==> config.mk <==
export PLATFORM = asap7
export DESIGN_NAME = psi_index_emitter
export DESIGN_NICKNAME = d
export VERILOG_FILES = /design/src/rtl/psi_index_emitter.sv
export SDC_FILE = /design/constraint.sdc
export NUM_CORES = 1
export LEC_CHECK = 0
export ABC_CLOCK_PERIOD_IN_PS = 1130
export BUFFER_PORTS_ARGS = -buffer_cell BUFx2_ASAP7_75t_R
export CORE_MARGIN = 1.2
export CORE_UTILIZATION = 60
export CORNER = WC
export DETAILED_ROUTE_END_ITERATION = 16
export GPL_TIMING_DRIVEN = 0
export PLACE_DENSITY = 0.85
export SLEW_MARGIN = 5
export SYNTH_ARGS = -nofsm -noshare
export SYNTH_HDL_FRONTEND = slang
export SYNTH_SLANG_ARGS = --single-unit
==> constraint.sdc <==
# times in ps, capacitances in fF
create_clock -name clk -period 1130 [get_ports clk]
set_clock_uncertainty 5 [all_clocks]
set_input_delay 56.5 -clock clk [delete_from_list [all_inputs] [get_ports clk]]
set_output_delay 56.5 -clock clk [all_outputs]
set_load 2 [all_outputs]
==> src/rtl/psi_index_emitter.sv <==
// Scans a captured PSI intersection bit-vector from bit 0 upward and streams the
// index of every set bit over valid/ready, then reports the cardinality with a done pulse.
module psi_index_emitter #(
    parameter int W     = 10,
    parameter int IDX_W = 4,
    parameter int CNT_W = 4
) (
    input  logic             clk,
    input  logic             rst,
    input  logic             start,
    input  logic [W-1:0]     vec,
    output logic             busy,
    output logic [IDX_W-1:0] idx,
    output logic             idx_valid,
    input  logic             idx_ready,
    output logic [CNT_W-1:0] count,
    output logic             done
);

    typedef enum logic [1:0] {
        IDLE = 2'd0,
        SCAN = 2'd1,
        EMIT = 2'd2
    } state_t;

    state_t             state_reg, state_next;
    logic [W-1:0]       shadow_reg, shadow_next;
    logic [IDX_W-1:0]   ptr_reg, ptr_next;
    logic [IDX_W-1:0]   idx_reg, idx_next;
    logic               idx_valid_reg, idx_valid_next;
    logic [CNT_W-1:0]   count_reg, count_next;
    logic               done_reg, done_next;
    logic               last_bit;

    assign last_bit = (ptr_reg == IDX_W'(W - 1));

    always_ff @(posedge clk) begin
        if (rst) begin
            state_reg     <= IDLE;
            shadow_reg    <= '0;
            ptr_reg       <= '0;
            idx_reg       <= '0;
            idx_valid_reg <= 1'b0;
            count_reg     <= '0;
            done_reg      <= 1'b0;
        end else begin
            state_reg     <= state_next;
            shadow_reg    <= shadow_next;
            ptr_reg       <= ptr_next;
            idx_reg       <= idx_next;
            idx_valid_reg <= idx_valid_next;
            count_reg     <= count_next;
            done_reg      <= done_next;
        end
    end

    always_comb begin
        state_next     = state_reg;
        shadow_next    = shadow_reg;
        ptr_next       = ptr_reg;
        idx_next       = idx_reg;
        idx_valid_next = idx_valid_reg;
        count_next     = count_reg;
        done_next      = 1'b0;

        case (state_reg)
            IDLE: begin
                if (start) begin
                    shadow_next = vec;
                    ptr_next    = '0;
                    count_next  = '0;
                    state_next  = SCAN;
                end
            end
            SCAN: begin
                if (shadow_reg[ptr_reg]) begin
                    idx_next       = ptr_reg;
                    idx_valid_next = 1'b1;
                    state_next     = EMIT;
                end else if (last_bit) begin
                    state_next = IDLE;
                    done_next  = 1'b1;
                end else begin
                    ptr_next = ptr_reg + IDX_W'(1);
                end
            end
            EMIT: begin
                // idx/idx_valid stay frozen until the consumer takes the index
                if (idx_valid_reg && idx_ready) begin
                    count_next     = count_reg + CNT_W'(1);
                    idx_valid_next = 1'b0;
                    if (last_bit) begin
                        state_next = IDLE;
                        done_next  = 1'b1;
                    end else begin
                        ptr_next   = ptr_reg + IDX_W'(1);
                        state_next = SCAN;
                    end
                end
            end
            default: begin
                state_next = IDLE;
            end
        endcase
    end

    assign busy      = (state_reg != IDLE);
    assign idx       = idx_reg;
    assign idx_valid = idx_valid_reg;
    assign count     = count_reg;
    assign done      = done_reg;

endmodule

==> asap7_excerpts/config.mk <==
# Excerpt of asap7/config.mk
# The design's config.mk overrides what is set with ?=.
export DONT_USE_CELLS          = *x1p*_ASAP7* *xp*_ASAP7*
export DONT_USE_CELLS          += SDF* ICG*
export MIN_ROUTING_LAYER       ?= M2
export MIN_CLK_ROUTING_LAYER   ?= M4
export MAX_ROUTING_LAYER       ?= M7
==> asap7_excerpts/tech.lef <==
# Excerpt of asap7/lef/asap7_tech_1x_201209.lef
LAYER M2
  TYPE ROUTING ;
  DIRECTION HORIZONTAL ;
  WIDTH 0.018 ;
  PITCH 0.045 0.036 ;
END M2
LAYER M3
  TYPE ROUTING ;
  DIRECTION VERTICAL ;
  PITCH 0.036 ;
  WIDTH 0.018 ;
END M3
LAYER M4
  TYPE ROUTING ;
  DIRECTION HORIZONTAL ;
  PITCH 0.048 ;
  WIDTH 0.024 ;
END M4
LAYER M5
  TYPE ROUTING ;
  DIRECTION VERTICAL ;
  PITCH 0.048 ;
  WIDTH 0.024 ;
END M5
LAYER M6
  TYPE ROUTING ;
  DIRECTION HORIZONTAL ;
  PITCH 0.064 ;
  WIDTH 0.032 ;
END M6
LAYER M7
  TYPE ROUTING ;
  DIRECTION VERTICAL ;
  PITCH 0.064 ;
  WIDTH 0.032 ;
  TYPE ROUTING ;
  DIRECTION VERTICAL ;
END M7
# Excerpt of asap7/lef/asap7sc7p5t_28_R_1x_220121a.lef
SITE asap7sc7p5t
  CLASS CORE ;
  SIZE 0.054 BY 0.270 ;
END asap7sc7p5t
==> asap7_excerpts/setRC.tcl <==
# Excerpt of asap7/setRC.tcl
# Resistance in kohm and capacitance in fF, per um of wire. Final timing uses extracted values instead.
set_layer_rc -layer M2 -resistance 4.62311E-02 -capacitance 1.84542E-01
set_layer_rc -layer M3 -resistance 3.63251E-02 -capacitance 1.53955E-01
set_layer_rc -layer M4 -resistance 2.03083E-02 -capacitance 1.89434E-01
set_layer_rc -layer M5 -resistance 1.93005E-02 -capacitance 1.71593E-01
set_layer_rc -layer M6 -resistance 1.18619E-02 -capacitance 1.76146E-01
set_layer_rc -layer M7 -resistance 1.25311E-02 -capacitance 1.47030E-01
set_wire_rc -signal -resistance 3.23151E-02 -capacitance 1.73323E-01
set_wire_rc -clock -resistance 5.13971E-02 -capacitance 1.44549E-01
==> asap7_excerpts/cells.lib <==
/* An excerpt, not the whole library; the values are those that the flow read. Cells: for some kinds
   of gate, the type with the most total area after synthesis of the first run. It also covers part
   of the worst setup path after synthesis of the first run. Delay tables are given for some arcs of
   that path. The other tables are samples, cut to their first index points. Units and nominal
   conditions, the same in each file, are given once. Other cells, attributes and tables are
   omitted. */
/* asap7/lib/NLDM/asap7sc7p5t_OA_RVT_SS_nldm_211120.lib.gz */
library (asap7sc7p5t_OA_RVT_SS_nldm_211120) {
  delay_model : table_lookup;
  capacitive_load_unit (1,ff);
  leakage_power_unit : "1pW";
  time_unit : "1ps";
  voltage_unit : "1V";
  nom_temperature : 100;
  nom_voltage : 0.63;
  operating_conditions (PVT_0P63V_100C) {
    process : 1;
    temperature : 100;
    voltage : 0.63;
  }
  lu_table_template (delay_template_7x7_x1) {
    variable_1 : input_net_transition;
    variable_2 : total_output_net_capacitance;
  }
  cell (OA211x2_ASAP7_75t_R) {
    area : 0.11664;
    leakage_power () {
      value : 2244.72;
    }
    pin (Y) {
      direction : output;
      function : "(A1 * B * C) + (A2 * B * C)";
    }
    pin (A1) {
      direction : input;
      capacitance : 0.452518;
      rise_capacitance : 0.450054;
      fall_capacitance : 0.452518;
    }
    pin (A2) {
      direction : input;
      capacitance : 0.481403;
      rise_capacitance : 0.481403;
      fall_capacitance : 0.480953;
    }
    pin (B) {
      direction : input;
      capacitance : 0.364942;
      rise_capacitance : 0.364942;
      fall_capacitance : 0.359935;
    }
    pin (C) {
      direction : input;
      capacitance : 0.375156;
      rise_capacitance : 0.375156;
      fall_capacitance : 0.368269;
    }
  }
  cell (OA21x2_ASAP7_75t_R) {
    area : 0.10206;
    pin (Y) {
      direction : output;
      function : "(A1 * B) + (A2 * B)";
      timing () {
        related_pin : "A2";
        timing_sense : positive_unate;
        timing_type : combinational;
        cell_fall (delay_template_7x7_x1) {
          index_1 ("5, 10, 20, 40, 80, 160, 320");
          index_2 ("1.44, 2.88, 5.76, 11.52, 23.04, 46.08, 92.16");
          values ( \
            "36.3542, 41.6425, 50.3107, 65.4492, 93.8916, 149.887, 261.491", \
            "37.5115, 42.8057, 51.4947, 66.6282, 95.089, 151.069, 262.691", \
            "40.2472, 45.5464, 54.2292, 69.3836, 97.8438, 153.856, 265.462", \
            "46.4492, 51.7218, 60.1648, 75.3019, 103.77, 159.76, 271.35", \
            "56.8295, 62.3002, 71.2346, 86.4536, 114.849, 170.728, 282.341", \
            "70.5312, 76.339, 85.5369, 101.148, 129.934, 185.633, 297.183", \
            "88.6394, 95.0506, 104.884, 120.912, 149.792, 206.081, 318.103" \
          );
        }
      }
    }
    pin (A1) {
      direction : input;
      capacitance : 0.513005;
      rise_capacitance : 0.508331;
      fall_capacitance : 0.513005;
    }
    pin (A2) {
      direction : input;
      capacitance : 0.542924;
      rise_capacitance : 0.542924;
      fall_capacitance : 0.542145;
    }
    pin (B) {
      direction : input;
      capacitance : 0.531608;
      rise_capacitance : 0.531608;
      fall_capacitance : 0.525547;
    }
  }
}
/* asap7/lib/NLDM/asap7sc7p5t_SEQ_RVT_SS_nldm_220123.lib */
library (asap7sc7p5t_SEQ_RVT_SS_nldm_220123) {
  lu_table_template (delay_template_7x7) {
    variable_1 : input_net_transition;
    variable_2 : total_output_net_capacitance;
  }
  power_lut_template (passive_power_template_7x1) {
    variable_1 : input_transition_time;
  }
  cell (DFFHQNx1_ASAP7_75t_R) {
    area : 0.2916;
    leakage_power () {
      value : 3148.24;
    }
    pin (QN) {
      direction : output;
      function : "IQN";
      timing () {
        related_pin : "CLK";
        timing_sense : non_unate;
        timing_type : rising_edge;
        cell_fall (delay_template_7x7) {
          index_1 ("5, 10, 20, 40, 80, 160, 320");
          index_2 ("0.72, 1.44, 2.88, 5.76, 11.52, 23.04, 46.08");
          values ( \
            "68.9433, 77.2515, 90.3294, 109.369, 140.568, 197.644, 309.42", \
            "70.7562, 79.0601, 92.1511, 111.196, 142.39, 199.458, 311.233", \
            "74.375, 82.6789, 95.7604, 114.813, 145.952, 203.077, 314.854", \
            "81.2066, 89.5065, 102.591, 121.647, 152.842, 209.916, 321.694", \
            "91.8459, 100.137, 113.216, 132.27, 163.476, 220.554, 332.333", \
            "106.723, 115.02, 128.135, 147.19, 178.431, 235.508, 347.295", \
            "127.73, 135.986, 149.019, 168.13, 199.333, 256.593, 368.331" \
          );
        }
      }
    }
    pin (CLK) {
      direction : input;
      capacitance : 0.446638;
      rise_capacitance : 0.446567;
      fall_capacitance : 0.446638;
      internal_power () {
        when : "(!D * !QN)";
        fall_power (passive_power_template_7x1) {
          index_1 ("5, 10");
          values ( \
            "0.451302, 0.449199" \
          );
        }
      }
    }
    pin (D) {
      direction : input;
      capacitance : 0.524726;
      rise_capacitance : 0.524726;
      fall_capacitance : 0.518657;
    }
    ff (IQN,IQNN) {
      clocked_on : "CLK";
      next_state : "!D";
    }
  }
}
/* asap7/lib/NLDM/asap7sc7p5t_SIMPLE_RVT_SS_nldm_211120.lib.gz */
library (asap7sc7p5t_SIMPLE_RVT_SS_nldm_211120) {
  lu_table_template (delay_template_7x7_x1) {
    variable_1 : input_net_transition;
    variable_2 : total_output_net_capacitance;
  }
  power_lut_template (power_template_7x7_x1) {
    variable_1 : input_transition_time;
    variable_2 : total_output_net_capacitance;
  }
  cell (AND2x2_ASAP7_75t_R) {
    area : 0.08748;
    pin (Y) {
      direction : output;
      function : "(A * B)";
      timing () {
        related_pin : "B";
        timing_sense : positive_unate;
        timing_type : combinational;
        cell_fall (delay_template_7x7_x1) {
          index_1 ("5, 10, 20, 40, 80, 160, 320");
          index_2 ("1.44, 2.88, 5.76, 11.52, 23.04, 46.08, 92.16");
          values ( \
            "28.4799, 33.1928, 41.1152, 55.6228, 83.7529, 139.663, 251.243", \
            "30.1334, 34.8366, 42.7967, 57.3146, 85.4659, 141.352, 252.937", \
            "33.7086, 38.4094, 46.3877, 60.9097, 89.1309, 145.002, 256.54", \
            "40.9098, 45.5245, 53.4123, 67.8477, 96.0312, 151.862, 263.44", \
            "52.0512, 57.0897, 65.2995, 79.9126, 107.983, 163.351, 274.894", \
            "67.3305, 72.7524, 81.4372, 96.4364, 124.595, 180.207, 290.629", \
            "87.5312, 93.6967, 103.125, 118.586, 147.11, 203.057, 314.595" \
          );
        }
      }
    }
    pin (A) {
      direction : input;
      capacitance : 0.447496;
      rise_capacitance : 0.447496;
      fall_capacitance : 0.437154;
    }
    pin (B) {
      direction : input;
      capacitance : 0.490388;
      rise_capacitance : 0.489888;
      fall_capacitance : 0.490388;
    }
  }
  cell (NAND2x1_ASAP7_75t_R) {
    area : 0.08748;
    leakage_power () {
      value : 1019.9;
    }
    pin (Y) {
      direction : output;
      function : "(!A) + (!B)";
      internal_power () {
        related_pin : "B";
        rise_power (power_template_7x7_x1) {
          index_1 ("5, 10");
          index_2 ("0.72, 1.44");
          values ( \
            "0.154834, 0.159677", \
            "0.148475, 0.154539" \
          );
        }
      }
    }
    pin (A) {
      direction : input;
      capacitance : 0.924899;
      rise_capacitance : 0.924899;
      fall_capacitance : 0.89242;
    }
    pin (B) {
      direction : input;
      capacitance : 0.924444;
      rise_capacitance : 0.924352;
      fall_capacitance : 0.924444;
    }
  }
}
* After elaboration in Yosys (flattened, before gate mapping)
Index checks and enable logic that the tools add are counted.
** Word-level totals
- Bits in registers :: 26
- Input bits :: 14
- Output and inout port bits :: 11
- Word-level logic and storage cells :: 52
** Operators by class
- $add $sub $neg :: 2
- Order comparisons :: 1
- Equality and inequality tests :: 8
- Mux-type cells :: 22
- Reductions and logical operators :: 12
** Operators with widths (number)
- 2-to-1 mux 4 bit :: 5
- case mux 4 bit (3 select lines) :: 1
- AND reduction 3 bit :: 3
- adder 4 x 1 -> 4 bit, second input constant :: 2
- 2-to-1 mux 2 bit :: 4
- inequality test 2 bit, second input constant :: 4
- case mux 4 bit (2 select lines) :: 1
- 2-to-1 mux 1 bit :: 7
- case mux 2 bit (3 select lines) :: 1
- nonzero test 2 bit :: 3
- less-than comparator 4 x 5 -> 1 bit, second input constant :: 1
- binary-select mux 1 bit (select 4 bit) :: 1
- == test 4 bit, second input constant :: 1
- case mux 1 bit (2 select lines) :: 2
- AND reduction 2 bit :: 2
- AND reduction 4 bit :: 1
- inequality test 3 bit, second input constant :: 1
- nonzero test 3 bit :: 1
- == test 2 x 1 -> 1 bit, second input constant :: 1
- == test 2 bit, second input constant :: 1
- zero test 2 bit :: 1
- logical AND 1 bit :: 1

* Logic depth before layout (Yosys ltp)
Gate-level depths: netlist of the first run.
- Word-level depth :: 4
- Mapped depth :: 8
- Depth with buffers taken out :: 6

* Worst setup path after synthesis of the first run
Ideal clock, no wire load.
- Kind :: register to register
- Start :: register ptr_reg[0]
- End :: register idx_reg[3], in the netlist idx[3]
- Setup time :: 27.3 ps
- Arrival time :: 399.7 ps
- Data required time :: 1097.7 ps
- Slack :: 698.0 ps
- Stages on the path, launching flop included :: 9
- Buffers on the path :: 2
- Clock period less this slack :: 432.0 ps
- Cell sequence :: DFFHQNx1 BUFx6f AND2x2 AO21x1 AO22x1 OA21x2 NOR2x1 OA211x2 BUFx3
** Between the ends
- Longest elaborated chain between the ends :: 3
** Ends and longest elaborated chain
- start, declared :: RTL line 28 : logic [IDX_W-1:0] ptr_reg, ptr_next;
- start signal, assigned :: RTL line 49 : ptr_reg <= ptr_next;
- binary-select mux 1 bit (select 4 bit) :: RTL line 76 : if (shadow_reg[ptr_reg]) begin
- 2-to-1 mux 1 bit (implied by the code) :: RTL line 76
- AND reduction 2 bit (no source line)
- end signal, assigned :: RTL line 50 : idx_reg <= idx_next;
- end, declared :: RTL line 29 : logic [IDX_W-1:0] idx_reg, idx_next;
No other way between the ends. The select of a mux whose other input is x is not followed.
A chain may end at the register's enable or synchronous reset.

* Worst setup path after layout of the first run
Same ends and word-level chain as after synthesis.

* Use of the excerpt's cells after synthesis of the first run
** Instances and area
- DFFHQNx1 :: number 26, total area 7.582 um^2
- NAND2x1 :: number 17, total area 1.487 um^2
- OA211x2 :: number 12, total area 1.400 um^2
- OA21x2 :: number 9, total area 0.919 um^2
- AND2x2 :: number 10, total area 0.875 um^2
- other types (24) :: number 100, total area 9.185 um^2
- all cells :: number 174, total area 21.447 um^2

* Cell delays on the worst setup path before layout of the first run
Ideal clock, no wire load.
** Start of the path
- Kind :: register to register
- Clock arrival at the launching flip-flop :: 0.0 ps
** Arcs
- DFFHQNx1 :: pins CLK -> QN, edges rise -> fall, slew at the input 0.0 ps, output load 3.17 fF, cell delay 90.4 ps, arrival at the output 90.4 ps
- BUFx6f :: pins A -> Y, edges fall -> fall, slew at the input 57.6 ps, output load 5.96 fF, cell delay 43.9 ps, arrival at the output 134.3 ps
- AND2x2 :: pins B -> Y, edges fall -> fall, slew at the input 19.0 ps, output load 0.53 fF, cell delay 30.4 ps, arrival at the output 164.6 ps
- AO21x1 :: pins B -> Y, edges fall -> fall, slew at the input 11.5 ps, output load 0.91 fF, cell delay 34.1 ps, arrival at the output 198.8 ps
- AO22x1 :: pins B1 -> Y, edges fall -> fall, slew at the input 17.8 ps, output load 0.54 fF, cell delay 39.6 ps, arrival at the output 238.4 ps
- OA21x2 :: pins A2 -> Y, edges fall -> fall, slew at the input 16.0 ps, output load 3.62 fF, cell delay 46.7 ps, arrival at the output 285.1 ps
- NOR2x1 :: pins B -> Y, edges fall -> rise, slew at the input 28.7 ps, output load 4.00 fF, cell delay 40.5 ps, arrival at the output 325.5 ps
- OA211x2 :: pins A2 -> Y, edges rise -> rise, slew at the input 64.3 ps, output load 0.59 fF, cell delay 50.3 ps, arrival at the output 375.9 ps
- BUFx3 :: pins A -> Y, edges rise -> rise, slew at the input 17.6 ps, output load 0.52 fF, cell delay 23.8 ps, arrival at the output 399.7 ps
** End of the path
- Arrival time :: 399.7 ps
- Data required time :: 1097.7 ps
- Slack :: 698.0 ps

==> flow_summary.ini, run 1 <==
[outcome]
status = completed

[sta]
fin_crit_sh_pct = 40.8
clock.fmax_mhz = 2170
setup_viol = 0
finalMaxSlewViolations = 0
relSlewSlack_pct = 71.6
period_needed_ps = 461
rsz0062_at_grt = no
whs_ps = 38.9
fin_tns_setup_ps = 0
worstMarginPinSlew_ps = 90.8
hold_violations = 0

[power]
leakage_nw = 309
peakVddDrop_mv = 1.51
power.density_nw_per_um2 = 1970
finalPower_w = 0.0000486

[final_layout]
final_cell_area_um2 = 24.6
stdcell_count = 243
nFillCells = 197
diodes = 0
nNetsFinal = 217
synthToLayoutAreaGrowth_pct = 14.9
drive_gt1_share_pct = 43.8
largest_reg_flops = 10

[logic_synthesis]
avgSynthCellArea_um2 = 0.123
syn_inst = 174
synth_area_leaders = DFFHQNx1 (35%), NAND2x1 (6.9%), OA211x2 (6.5%)
ys_ff_latch = 26
syn_area_um2 = 21.4
yosysTopAreaCellShare_pct = 35.4
ys_types = 29
yosysSeqAreaShare_pct = 35.4
yosysTopAreaCell = DFFHQNx1
syn_nets = 188
yosys_warnings = 1

[worst_setup_path]
startpoint_type = flop
setup.worst_path.end_class = flop
worstPathRequired_ps = 1187
worstSetupPathType = flop to flop
cp.arrival_ps = 518
path_max_fanout = 10

[flow_run]
drv_cap = 0

[cts]
clk_latency_ps = 73
root_buffer = BUFx2
cts_resized = 0
clock_path_buffers = 2
clock_sinks = 26
hold_buffers = 0
numCtsBuffers = 3
tritoncts = built
cts_setup_buffers = 0
cts_max_level = 1
clk_transition_reported_paths_ps = 63

[grt]
grt-ovfl-total = 0
grt_pass1_vias = 1547
grt_usage_pct = 7.10
grt_max_degree = 14
grt_pass1_wl_um = 660

[die]
start_util_pct = 64.3
die_width_um = 8.38
io_pins = 25
core_area_um2 = 33.4
die_h_um = 8.38
die-area_um2 = 70.2
row_count = 21

[route]
drtIter0Drc = 34
vias = 1578
vias_per_cell = 6.49
routed_wl_um = 380
drtPass1Iterations = 4
ant_nets = 0
wl_m2_um = 142
route.m4.wl_um = 32
wl_per_cell_um = 1.56
wl_m3_um = 190
drcViolationCount = 0

[placed_design]
placed_cell_area_um2 = 24.4
gp_congestion = 0.486
io_buffer_count = 24
place_inst = 240
hpwl_um = 299

[hold_path]
hp-class = input pin to flop
[critical path, stage by stage, from the launching register on]
cell	delay [ps]
DFFHQNx1	114
BUFx6f	47
AND2x2	32
AO21x1	36
AO22x1	41
OA21x2	49
NOR2x1	46
OA211x2	54
BUFx3	24
[power by group]
group          switching [W]  internal (W)
sequential        0.00000119     0.0000239
combinational     0.00000712    0.00000803
clock             0.00000594    0.00000216
[synth_stat cells, drive strengths merged]
master	instances
DFFHQN	26
AO21	10
AO32	4
BUF	23
AO221	4
AND2	10
OR5	1
OR4	1
AND5	2
OA22	1
AOI21	3
AOI211	3
AND4	4
AND3	3
OAI21	2
INV	20
OA211	12
OA31	1
OR2	3
NAND2	18
OR3	5
NOR2	7
OA21	9
AO222	1
AO22	1
[layout by cell type, fill, tap and decap left out, drive strengths merged, types with 4 or more instances in the layout]
master	instances
AND2	10
AND4	4
AO21	10
AO221	4
AO32	4
BUF	50
DFFHQN	26
INV	20
NAND2	18
NOR2	7
OA21	9
OA211	12
OR3	5
[logic make-up after synthesis]
group,share of synthesized area (%)
AND/OR/NAND/NOR,23.0
AO/OA/AOI/OAI,28.1
buffers and inverters,13.5
flip-flops,35.4
[stage by stage]
stage,worst slack (ps),util (%)
2_1_floorplan,698,-
5_1_grt,649,73.8
6_report,669,73.8
4_1_cts,667,73.8
3_5_place_dp,674,73.2
3_3_place_gp,677,73.2
[routing by layer]
| metal | vias up | share of wire, % | GRT usage, % |
|---|---|---|---|
| M7 | - | 0 | 0 |
| M6 | 0 | 0 | 0 |
| M5 | 0 | 3.7 | 2.16 |
| M4 | 22 | 8.4 | 1.85 |
| M3 | 79 | 50 | 15.3 |
| M2 | 829 | 37 | 15.1 |
| M1 | 648 | - | - |
[path summary, 6_finish.rpt]
kind              startpoint      to  cells past startpoint  slack, ps
setup reg to reg  ptr_reg[0]  idx[3]                      8        669
hold reg to reg       idx[1]  idx[1]                      2         93
setup / recovery  ptr_reg[0]  idx[3]                      8        669
hold / removal           rst  idx[1]                      3         39
[layout make-up]
type                            instances  area, µm²  share of cell area (%)
Buffer                                 23       2.03                    8.22
Clock buffer                            3      0.219                   0.888
Inverter                               20      0.875                    3.55
Multi-Input combinational cell        105       11.0                    44.5
Sequential cell                        26       7.58                    30.8
Tap cell                               42       1.22                    4.97
Timing Repair Buffer                   24       1.75                    7.10
Power figures use the tool's default switching activity.
==> inputs of run 2 (changes only) <==
Settings changed: ABC_CLOCK_PERIOD_IN_PS 1130 to 410, CORE_UTILIZATION 60 to 51, PLACE_DENSITY 0.85 to 0.77.
Clock period 1130 ps to 410 ps, I/O delays scaled along.
==> flow_summary.ini, run 2 (synthesis results as in run 1) <==
[worst_setup_path]
cpMostUsedCell = OA21x2
crit_chain = BUFx6f > AND2x2 > OR3x1 > AO21x1 > OA21x2 > BUFx3 > OA21x2 > AOI211x1
worstPathRequired_ps = 464
slowest_stage = DFFHQNx1
r2r_start = ptr_reg[0]
worstSetupPathType = flop to flop
cp_slowest_stage_delay_ps = 118
rr_endpoint = idx[1]
critPathBufInv = 2
startpoint_type = flop
r2r_cells = 8
path_max_fanout = 6
rrSetupSlack_ps = -18
cp.arrival_ps = 482
setup.worst_path.end_class = flop
crit_family = compound AO/OA/AOI/OAI gates

[sta]
clock.fmax_mhz = 2340
finalMaxSlewViolations = 0
whs_ps = 6.33
hold_violations = 0
relSlewSlack_pct = 71.4
fin_ws_ps = -17.9
period_needed_ps = 428
setup_viol = 8
worstMarginPinSlew_ps = 91.4
fin_crit_sh_pct = 104
fin_tns_setup_ps = -73.4
rsz0062_at_grt = yes

[power]
p_switching_w = 0.0000413
leakage_nw = 335
internal_power_w = 0.0000978
clock_power_share_pct = 16.2
finalPower_w = 0.000139
peakVddDrop_mv = 1.99
swShare_pct = 29.6
pwr-share-seq_pct = 49.7
p_comb_share_pct = 34.1
power.density_nw_per_um2 = 5340

[hold_path]
hp-class = input pin to flop
whs_path_depth = 3
worstHoldStart = vec[8]
hold_end = shadow_reg[8]

[grt]
grt_pass1_vias = 1513
grt_util_m2_pct = 13.4
grt_pass1_wl_um = 664
grt_use_m3_pct = 13.4
grt-ovfl-total = 0
grt_util_m4_pct = 2.57
top_usage_layer = M2
grt_max_degree = 14
grt_usage_pct = 6.54

[route]
wl_per_cell_um = 1.54
drtPass1Iterations = 3
ant_nets = 0
vias = 1621
routed_wl_um = 401
wl_m3_um = 200
route.m4.wl_um = 39
drtIter0Drc = 39
wl_m2_um = 150
drcViolationCount = 0
vias_per_cell = 6.21

[final_layout]
drive_gt1_share_pct = 48.8
diodes = 0
synthToLayoutAreaGrowth_pct = 21.8
multi_input_area_um2 = 11.2
final_cell_mix = BUFx2 (55), DFFHQNx1 (26), INVx1 (19)
mostFrequentLayoutCell = BUFx2
seqCellArea_um2 = 7.58
final_core_util_pct = 65.5
nFillCells = 231
nNetsFinal = 231
largest_reg_flops = 10

[flow_run]
drv_cap = 0

[cts]
numCtsBuffers = 3
clock_path_buffers = 2
clk_latency_ps = 74
clk_transition_reported_paths_ps = 65
tritoncts = built
root_buffer = BUFx2
clock_sinks = 26
cts_max_level = 1

[die]
core_area_um2 = 39.9
die_h_um = 8.88
row_count = 23
start_util_pct = 53.7
io_pins = 25
die_width_um = 8.88
die-area_um2 = 78.9

[outcome]
status = finished, violations left
failed_checks = negative setup slack

[placed_design]
place_ws_ps = -34.4
hpwl_um = 311
io_buffer_count = 24
gp_congestion = 0.494
==> run 2: cell types whose count changed in the layout (fill, tap and decap cells not counted), moves of 2 or more <==
cell	previous run	this run
AND2x2	10	8
AND2x4	0	2
BUFx3	1	5
BUFx2	46	55
==> run 2: worst register-to-register path, stage by stage (launching register included) <==
cell and delay, ps:
DFFHQNx1 118, BUFx6f 45, AND2x2 30, OR3x1 49, AO21x1 36, OA21x2 37
BUFx3 35, OA21x2 37, AOI211x1 21
==> run 2: timing repair <==
action / CTS / global route
gates resized for setup: 4 / 5
hold endpoints to repair: 0 / 5
pin swaps: 13 / 6
setup endpoints to repair: 11 / 22
setup buffers: 9 / 1
hold buffers: 0 / 5
==> run 2: how the worst max path moves through the flow <==
stage / cells past startpoint / startpoint / slack, ps / endpoint
5_1_grt: 8 / ptr_reg[0] / -35 / idx[1]
6_report: 8 / ptr_reg[0] / -18 / idx[1]
4_1_cts: 8 / ptr_reg[0] / -20 / idx[1]
3_5_place_dp: 7 / ptr_reg[0] / -34 / idx[3]
3_3_place_gp: 7 / ptr_reg[0] / -34 / idx[3]
2_1_floorplan: 8 / ptr_reg[0] / -13 / idx[3]
==> run 2: power groups by stage <==
stage | Sequential [W] | Combinational [W] | Clock, W
floorplan | 0.0000713 | 0.0000360 | 0
global placement | 0.0000718 | 0.0000422 | 0
detailed placement | 0.0000719 | 0.0000428 | 0
CTS | 0.0000692 | 0.0000459 | 0.0000229
global route | 0.0000697 | 0.0000500 | 0.0000249
finish | 0.0000693 | 0.0000476 | 0.0000226
==> run 2: layout make-up <==
class,count,area share (%)
well taps,46,5.13
plain buffers,22,7.59
inverters,20,3.40
clock buffers,3,0.837
repair buffers,39,11.2
flip-flops and latches,26,29.0
multi-input cells,105,42.9
==> run 2: per-layer routing <==
| layer | up-vias | part of all wire (%) |
|---|---|---|
| M7 | - | 0 |
| M4 | 13 | 9.7 |
| M1 | 676 | - |
| M2 | 840 | 37 |
| M5 | 0 | 3.0 |
| M6 | 0 | 0 |
| M3 | 92 | 50 |
==> run 2: through the flow <==
step	cell area, µm²	instances
floorplan	21.6	174
global placement	24.7	244
detailed placement	24.7	244
CTS	25.5	255
global route	26.1	261
finish	26.1	261
